$ cat config.mk
export PLATFORM = asap7
export DESIGN_NAME = udp_srio_nwrite_flat
export DESIGN_NICKNAME = d
export VERILOG_FILES = /design/src/rtl/srio_pkg.sv /design/src/rtl/udp_srio_nwrite_if.sv /design/src/rtl/udp_srio_nwrite.sv /design/src/flat_wrapper.sv
export SDC_FILE = /design/constraint.sdc
export NUM_CORES = 1
export LEC_CHECK = 0
export BUFFER_PORTS_ARGS = -buffer_cell BUFx4_ASAP7_75t_R
export CAP_MARGIN = 20
export CORE_MARGIN = 2.5
export CORE_UTILIZATION = 36
export CORNER = BC
export DETAILED_ROUTE_END_ITERATION = 10
export SLEW_MARGIN = 40
export SYNTH_ARGS = -nofsm -noshare
export SYNTH_HDL_FRONTEND = slang
export SYNTH_SLANG_ARGS = --single-unit
$ cat constraint.sdc
# times in ps, capacitances in fF
create_clock -name clk -period 390 [get_ports clk]
set_clock_uncertainty 20 [all_clocks]
set_input_delay 19.5 -clock clk [delete_from_list [all_inputs] [get_ports clk]]
set_output_delay 19.5 -clock clk [all_outputs]
set_load 1 [all_outputs]
$ cat src/rtl/srio_pkg.sv
// Shared constants, FSM encoding and header assembly for the UDP to SRIO NWRITE bridge.
package srio_pkg;

  localparam logic [3:0]  FTYPE_NWRITE  = 4'h5;
  localparam logic [3:0]  TTYPE_NWRITE  = 4'h4;
  localparam int unsigned MAX_SEG_BYTES = 256;

  typedef enum logic [1:0] {
    ST_IDLE,
    ST_HDR,
    ST_DATA,
    ST_DRAIN
  } state_t;

  // HELLO header beat: tid, ftype, ttype, prio, size-1 and the 34-bit target address.
  function automatic logic [63:0] build_hdr(input logic [7:0]  tid,
                                            input logic [1:0]  prio,
                                            input logic [7:0]  size_m1,
                                            input logic [33:0] addr);
    return {tid, FTYPE_NWRITE, TTYPE_NWRITE, 1'b0, prio, 1'b0, size_m1, 2'b00, addr};
  endfunction

endpackage

$ cat src/rtl/udp_srio_nwrite_if.sv
// Both streams of the bridge: UDP words in, SRIO ireq beats out.
// The slave modport is the bridge itself; master is the surrounding system.
interface udp_srio_nwrite_if;

  logic [31:0] udp_axis_tdata_in;
  logic        udp_axis_tvalid_in;
  logic        udp_axis_tfirst_in;
  logic [3:0]  udp_axis_tkeep_in;
  logic        udp_axis_tlast_in;
  logic [15:0] udp_length_in;
  logic        udp_axis_tready_out;

  logic [63:0] ireq_tdata;
  logic        ireq_tvalid;
  logic [7:0]  ireq_tkeep;
  logic        ireq_tlast;
  logic [31:0] ireq_tuser;
  logic        ireq_tready;

  modport slave (
    input  udp_axis_tdata_in, udp_axis_tvalid_in, udp_axis_tfirst_in,
    input  udp_axis_tkeep_in, udp_axis_tlast_in, udp_length_in,
    output udp_axis_tready_out,
    output ireq_tdata, ireq_tvalid, ireq_tkeep, ireq_tlast, ireq_tuser,
    input  ireq_tready
  );

  modport master (
    output udp_axis_tdata_in, udp_axis_tvalid_in, udp_axis_tfirst_in,
    output udp_axis_tkeep_in, udp_axis_tlast_in, udp_length_in,
    input  udp_axis_tready_out,
    input  ireq_tdata, ireq_tvalid, ireq_tkeep, ireq_tlast, ireq_tuser,
    output ireq_tready
  );

endinterface

$ cat src/rtl/udp_srio_nwrite.sv
// Packs the 32-bit UDP stream into 64-bit SRIO NWRITE requests, splitting each
// packet into segments of at most 256 bytes with their own header beat.
module udp_srio_nwrite
  import srio_pkg::*;
#(
  parameter logic [15:0] SRC_ID    = 16'h0001,
  parameter logic [15:0] DEST_ID   = 16'h00FF,
  parameter logic [33:0] BASE_ADDR = 34'h0,
  parameter logic [1:0]  PRIO      = 2'b01
) (
  input  logic             clk,
  input  logic             reset,
  udp_srio_nwrite_if.slave bus,
  output logic             err_len
);

  localparam logic [8:0] SEG_MAX = 9'(MAX_SEG_BYTES);

  state_t      state;
  logic [16:0] remaining;
  logic [33:0] addr;
  logic [7:0]  tid;
  logic [8:0]  seg_bytes;
  logic [8:0]  seg_cnt;
  logic [31:0] hi;
  logic [3:0]  hi_keep;
  logic        have_hi;

  logic [63:0] out_data;
  logic [7:0]  out_keep;
  logic        out_valid;
  logic        out_last;

  logic        out_free;
  logic        in_ready;
  logic        accept;
  logic [9:0]  cnt_next;
  logic        reached;
  logic        pkt_end;
  logic        seg_done;
  logic [8:0]  hdr_bytes;

  assign out_free = !out_valid || bus.ireq_tready;

  // Ready depends on state and the output register only, never on tvalid.
  always_comb begin
    // NOTE: default first so every path assigns in_ready and no latch is inferred.
    in_ready = 1'b0;
    case (state)
      ST_IDLE:  in_ready = !bus.udp_axis_tfirst_in;
      ST_HDR:   in_ready = 1'b0;
      ST_DATA:  in_ready = out_free;
      ST_DRAIN: in_ready = 1'b1;
      default:  in_ready = 1'b0;
    endcase
  end

  assign accept    = bus.udp_axis_tvalid_in && in_ready;
  assign cnt_next  = {1'b0, seg_cnt} + 10'd4;
  assign reached   = cnt_next >= {1'b0, seg_bytes};
  assign pkt_end   = reached && (remaining == {8'b0, seg_bytes});
  assign seg_done  = reached || bus.udp_axis_tlast_in;
  assign hdr_bytes = (remaining >= 17'(MAX_SEG_BYTES)) ? SEG_MAX : remaining[8:0];

  always_ff @(posedge clk) begin
    // NOTE: non-blocking throughout; the pair buffer and output data are reset too,
    // so nothing stale is visible on ireq after a mid-packet reset.
    if (reset) begin
      state     <= ST_IDLE;
      remaining <= '0;
      addr      <= '0;
      tid       <= '0;
      seg_bytes <= '0;
      seg_cnt   <= '0;
      hi        <= '0;
      hi_keep   <= '0;
      have_hi   <= 1'b0;
      out_data  <= '0;
      out_keep  <= '0;
      out_valid <= 1'b0;
      out_last  <= 1'b0;
      err_len   <= 1'b0;
    end else begin
      err_len <= 1'b0;
      if (out_free) out_valid <= 1'b0;

      case (state)
        ST_IDLE: begin
          if (bus.udp_axis_tvalid_in && bus.udp_axis_tfirst_in) begin
            remaining <= {1'b0, bus.udp_length_in} + 17'd1;
            addr      <= BASE_ADDR;
            state     <= ST_HDR;
          end
        end

        ST_HDR: begin
          if (out_free) begin
            out_data  <= build_hdr(tid, PRIO, 8'(hdr_bytes - 9'd1), addr);
            out_keep  <= 8'hFF;
            out_last  <= 1'b0;
            out_valid <= 1'b1;
            seg_bytes <= hdr_bytes;
            seg_cnt   <= '0;
            have_hi   <= 1'b0;
            state     <= ST_DATA;
          end
        end

        ST_DATA: begin
          if (accept) begin
            seg_cnt <= cnt_next[8:0];
            // A beat leaves on the second word of a pair, or early on a segment's final word.
            if (have_hi || seg_done) begin
              out_valid <= 1'b1;
              out_last  <= seg_done;
              have_hi   <= 1'b0;
              if (have_hi) begin
                out_data <= {hi, bus.udp_axis_tdata_in};
                out_keep <= {hi_keep, bus.udp_axis_tkeep_in};
              end else begin
                out_data <= {bus.udp_axis_tdata_in, 32'h0};
                out_keep <= {bus.udp_axis_tkeep_in, 4'h0};
              end
            end else begin
              hi      <= bus.udp_axis_tdata_in;
              hi_keep <= bus.udp_axis_tkeep_in;
              have_hi <= 1'b1;
            end

            if (seg_done) begin
              tid       <= tid + 8'd1;
              addr      <= addr + 34'd256;
              remaining <= remaining - {8'b0, seg_bytes};
              if (bus.udp_axis_tlast_in && !pkt_end) begin
                err_len <= 1'b1;
                state   <= ST_IDLE;
              end else if (pkt_end && !bus.udp_axis_tlast_in) begin
                err_len <= 1'b1;
                state   <= ST_DRAIN;
              end else if (pkt_end) begin
                state <= ST_IDLE;
              end else begin
                state <= ST_HDR;
              end
            end
          end
        end

        ST_DRAIN: begin
          if (accept && bus.udp_axis_tlast_in) state <= ST_IDLE;
        end

        default: state <= ST_IDLE;
      endcase
    end
  end

  assign bus.udp_axis_tready_out = in_ready;
  assign bus.ireq_tdata          = out_data;
  assign bus.ireq_tvalid         = out_valid;
  assign bus.ireq_tkeep          = out_keep;
  assign bus.ireq_tlast          = out_last;
  assign bus.ireq_tuser          = {SRC_ID, DEST_ID};

endmodule

$ cat src/flat_wrapper.sv
// flat-port wrapper written by rule: the top's interface ports become plain ports
module udp_srio_nwrite_flat import srio_pkg::*;
#(
  parameter logic [15:0] SRC_ID    = 16'h0001,
  parameter logic [15:0] DEST_ID   = 16'h00FF,
  parameter logic [33:0] BASE_ADDR = 34'h0,
  parameter logic [1:0]  PRIO      = 2'b01
)
  (clk, reset, err_len, bus_udp_axis_tdata_in, bus_udp_axis_tvalid_in, bus_udp_axis_tfirst_in, bus_udp_axis_tkeep_in, bus_udp_axis_tlast_in, bus_udp_length_in, bus_udp_axis_tready_out, bus_ireq_tdata, bus_ireq_tvalid, bus_ireq_tkeep, bus_ireq_tlast, bus_ireq_tuser, bus_ireq_tready);
  udp_srio_nwrite_if bus_i ();
  input  logic clk;
  input  logic reset;
  output logic err_len;
  input wire logic [$bits(bus_i.udp_axis_tdata_in)-1:0] bus_udp_axis_tdata_in;
  input wire logic [$bits(bus_i.udp_axis_tvalid_in)-1:0] bus_udp_axis_tvalid_in;
  input wire logic [$bits(bus_i.udp_axis_tfirst_in)-1:0] bus_udp_axis_tfirst_in;
  input wire logic [$bits(bus_i.udp_axis_tkeep_in)-1:0] bus_udp_axis_tkeep_in;
  input wire logic [$bits(bus_i.udp_axis_tlast_in)-1:0] bus_udp_axis_tlast_in;
  input wire logic [$bits(bus_i.udp_length_in)-1:0] bus_udp_length_in;
  output wire logic [$bits(bus_i.udp_axis_tready_out)-1:0] bus_udp_axis_tready_out;
  output wire logic [$bits(bus_i.ireq_tdata)-1:0] bus_ireq_tdata;
  output wire logic [$bits(bus_i.ireq_tvalid)-1:0] bus_ireq_tvalid;
  output wire logic [$bits(bus_i.ireq_tkeep)-1:0] bus_ireq_tkeep;
  output wire logic [$bits(bus_i.ireq_tlast)-1:0] bus_ireq_tlast;
  output wire logic [$bits(bus_i.ireq_tuser)-1:0] bus_ireq_tuser;
  input wire logic [$bits(bus_i.ireq_tready)-1:0] bus_ireq_tready;
  assign bus_i.udp_axis_tdata_in = bus_udp_axis_tdata_in;
  assign bus_i.udp_axis_tvalid_in = bus_udp_axis_tvalid_in;
  assign bus_i.udp_axis_tfirst_in = bus_udp_axis_tfirst_in;
  assign bus_i.udp_axis_tkeep_in = bus_udp_axis_tkeep_in;
  assign bus_i.udp_axis_tlast_in = bus_udp_axis_tlast_in;
  assign bus_i.udp_length_in = bus_udp_length_in;
  assign bus_udp_axis_tready_out = bus_i.udp_axis_tready_out;
  assign bus_ireq_tdata = bus_i.ireq_tdata;
  assign bus_ireq_tvalid = bus_i.ireq_tvalid;
  assign bus_ireq_tkeep = bus_i.ireq_tkeep;
  assign bus_ireq_tlast = bus_i.ireq_tlast;
  assign bus_ireq_tuser = bus_i.ireq_tuser;
  assign bus_i.ireq_tready = bus_ireq_tready;
  udp_srio_nwrite #(.SRC_ID(SRC_ID), .DEST_ID(DEST_ID), .BASE_ADDR(BASE_ADDR), .PRIO(PRIO)) u_core (.clk(clk), .reset(reset), .bus(bus_i), .err_len(err_len));
endmodule
==> run summary <==
Initial Util - 36.9%
Die width - 25.4 um
Setup crit start kind - flip-flop
Reg area - 52.8 sq um
Die Height - 25.4 um
Critical path fanouts, max - 50
Synth area leaders - DFFHQNx1, OA211x2, BUFx2
Most frequent cells in the layout - BUFx2, DFFHQNx1, INVx1, BUFx4, OA211x2
Fin crit period - 367 ps
Setup violation total in the final timing report - 0
DP HPWL - 2.87 mm
Slew Limit Headroom - 56.7%
Yosys top cell area share - 35.1%
Post-CTS Setup Bufs - 0
Most common cell after layout, fill and taps aside - BUFx2
P&R area growth vs syn - 22.6%
CTS tree - done
Largest net degree at the start of global routing - 64
PD cells - 10,400 nW/um^2
Class of the most critical setup path - flip-flop to flip-flop
Slew Viols, Final - 0
Post-route ant nets - 0
Drt first pass iters - 4
Distinct cell type count after synthesis - 40
Sequential share of the synthesized area - 35.1%
Hold_sp - bus_udp_axis_tdata_in[20]
Peak VDD IR - 4.44 mV
Crit. Startpoint - u_core.seg_cnt[2]
Vias/cell - 7.35
Total vias in the final route - 12,200
Critical Path End Type - flip-flop
Design Area, Final - 184 sq um
Setup TNS - 0 ps
Pleak - 0.120 uW
CTS root buffer - BUFx4
Fin Hold WS - 1.83 ps
Max cap viols - 0
I/O pins - 166
Slew @ Worst Pin - 139 ps
Leading area contributor after synthesis - DFFHQNx1
Crit path required time - 427 ps
Status - finished clean
Post-cts hold buffer count - 206
RSZ-0062 raised after global routing - no
Vias in the first global route - 11,200
# resized after CTS - 0
Post-synthesis cell count - 1,214
TritonCTS Buffers - 17
# rows - 74
Ant. Diodes - 0
Buffers on Ports - 133
WL per Instance - 2.47 um
Final nets - 1,560
Routability cong. - 0.540
Drt total wl - 4.10 mm
Clock transition at path regs - 15 ps
Final hold violation count - 0
Clock latency on the worst-skew pair - 67 ps
Die area - 646 sq um
H-tree depth - 4
Fin util - 45.3%
Worst min path class - primary input to flip-flop
Seq cells post-synth - 181
DRC Markers - 0
Mean post-synth cell area - 0.124 sq um
Post-synthesis cell area - 150 sq um
Core area - 407 sq um
Congestion Overflow GR - 0
Crit share post-route - 94.2%
Reg2reg start - u_core.seg_cnt[2]
Fillers - 2,023
Ratio of cells with drive above 1 in the final layout - 44.2%
Area of the multi-input gates - 81.1 sq um
Global-route wire length before repair - 6.18 mm
DRT iter0 DRCs - 295
Yosys warnings - 1
GRT Resource Usage Total - 7.44%
Maximum clock frequency - 2.72 GHz
CTS sink count - 181
Clock Tree Buf Depth - 2
Post-DP Area - 162 sq um
Pre-CTS WS - 46.7 ps
Worst setup margin - 22.5 ps
CP Data Arrival Time - 405 ps
==> kinds of logic (layout without fill, tap and decap cells) <==
group | after synthesis | count (layout) | synth area share [%]
simple gates | 342 | 342 | 20.7
other cells | 2 | 32 | 0.0582
compound gates | 373 | 373 | 28.9
xor+xnor | 35 | 35 | 3.74
fa+ha+maj | 6 | 6 | 0.621
buf+inv | 275 | 544 | 10.8
flops | 181 | 181 | 35.1
==> routing by layer <==
metal	wire [um]	up-vias	GRT usage (%)
M1	-	4768	-
M2	1600	6682	16.6
M7	0	-	0
M3	2000	648	15.2
M6	0	0	0
M5	122	0	1.65
M4	382	117	2.51
==> per-stage QoR <==
step | power [uW] | std cells
after floorplan | 1100 | 1244
after global placement | 1190 | 1422
after detailed placement | 1190 | 1422
after CTS | 1930 | 1660
after global routing | 1970 | 1661
final | 1920 | 1661
==> cell type report <==
cell class / instances / area share [%]
inverter: 147 / 3.50
tie: 32 / 0.760
multi-input combinational: 756 / 44.0
tap: 148 / 2.34
clock inverter: 9 / 0.950
clock buffer: 23 / 2.77
sequential: 181 / 28.7
timing repair buffer: 365 / 17.0
==> registers in the layout, indices dropped and copies added (netlist names), 2 cells and up <==
register and count:
u_core.addr 26, u_core.remaining 17, u_core.bus.ireq_tdata 64, u_core.seg_cnt 7
u_core.hi_keep 4, u_core.bus.ireq_tkeep 8, u_core.state 2, u_core.tid 8
u_core.seg_bytes 9, u_core.hi 32
==> synthesized netlist by cell type (all sizes together) <==
cell type  instances
NOR2              65
OR4               24
OAI21             21
FA                 2
AO221             32
AO22               4
AOI21             16
TIELO              1
MAJ                4
OR3               53
AO211              2
NOR3               1
AOI22              3
OA211            121
OR5                4
AO21              73
AO33               1
AOI221            11
OR2               12
INV              147
NAND2             85
AOI211             6
OA21              60
AO31               1
XNOR2             23
TIEHI              1
OA31               1
XOR2              12
BUF              128
AND3              43
AND4              15
NAND3              3
DFFHQN           181
AND5               7
AND2              30
OA22               1
AO32              20
==> worst paths after layout <==
check	to	slack (ps)	cells past startpoint
min	u_core.hi[20]	2	5
max	u_core.hi[23]	23	11
min reg2reg	u_core.bus.ireq_tkeep[2]	21	1
max reg2reg	u_core.hi[23]	23	11
==> where the power goes <==
group	internal [uW]	total, uW	switching [uW]
registers	752	776	24.5
clock network	394	706	312
logic	236	437	200
==> worst max-delay path: stages, from the launching register on <==
cell and delay [ps]:
DFFHQNx1 54, OR5x1 44, XNOR2x2 24, AO221x1 22
AO31x2 22, OAI21x1 12, BUFx3 23, OR3x2 29
BUFx6f 22, NAND2x1 19, OA211x2 22, BUFx2 13
Power figures use the tool's default switching activity.
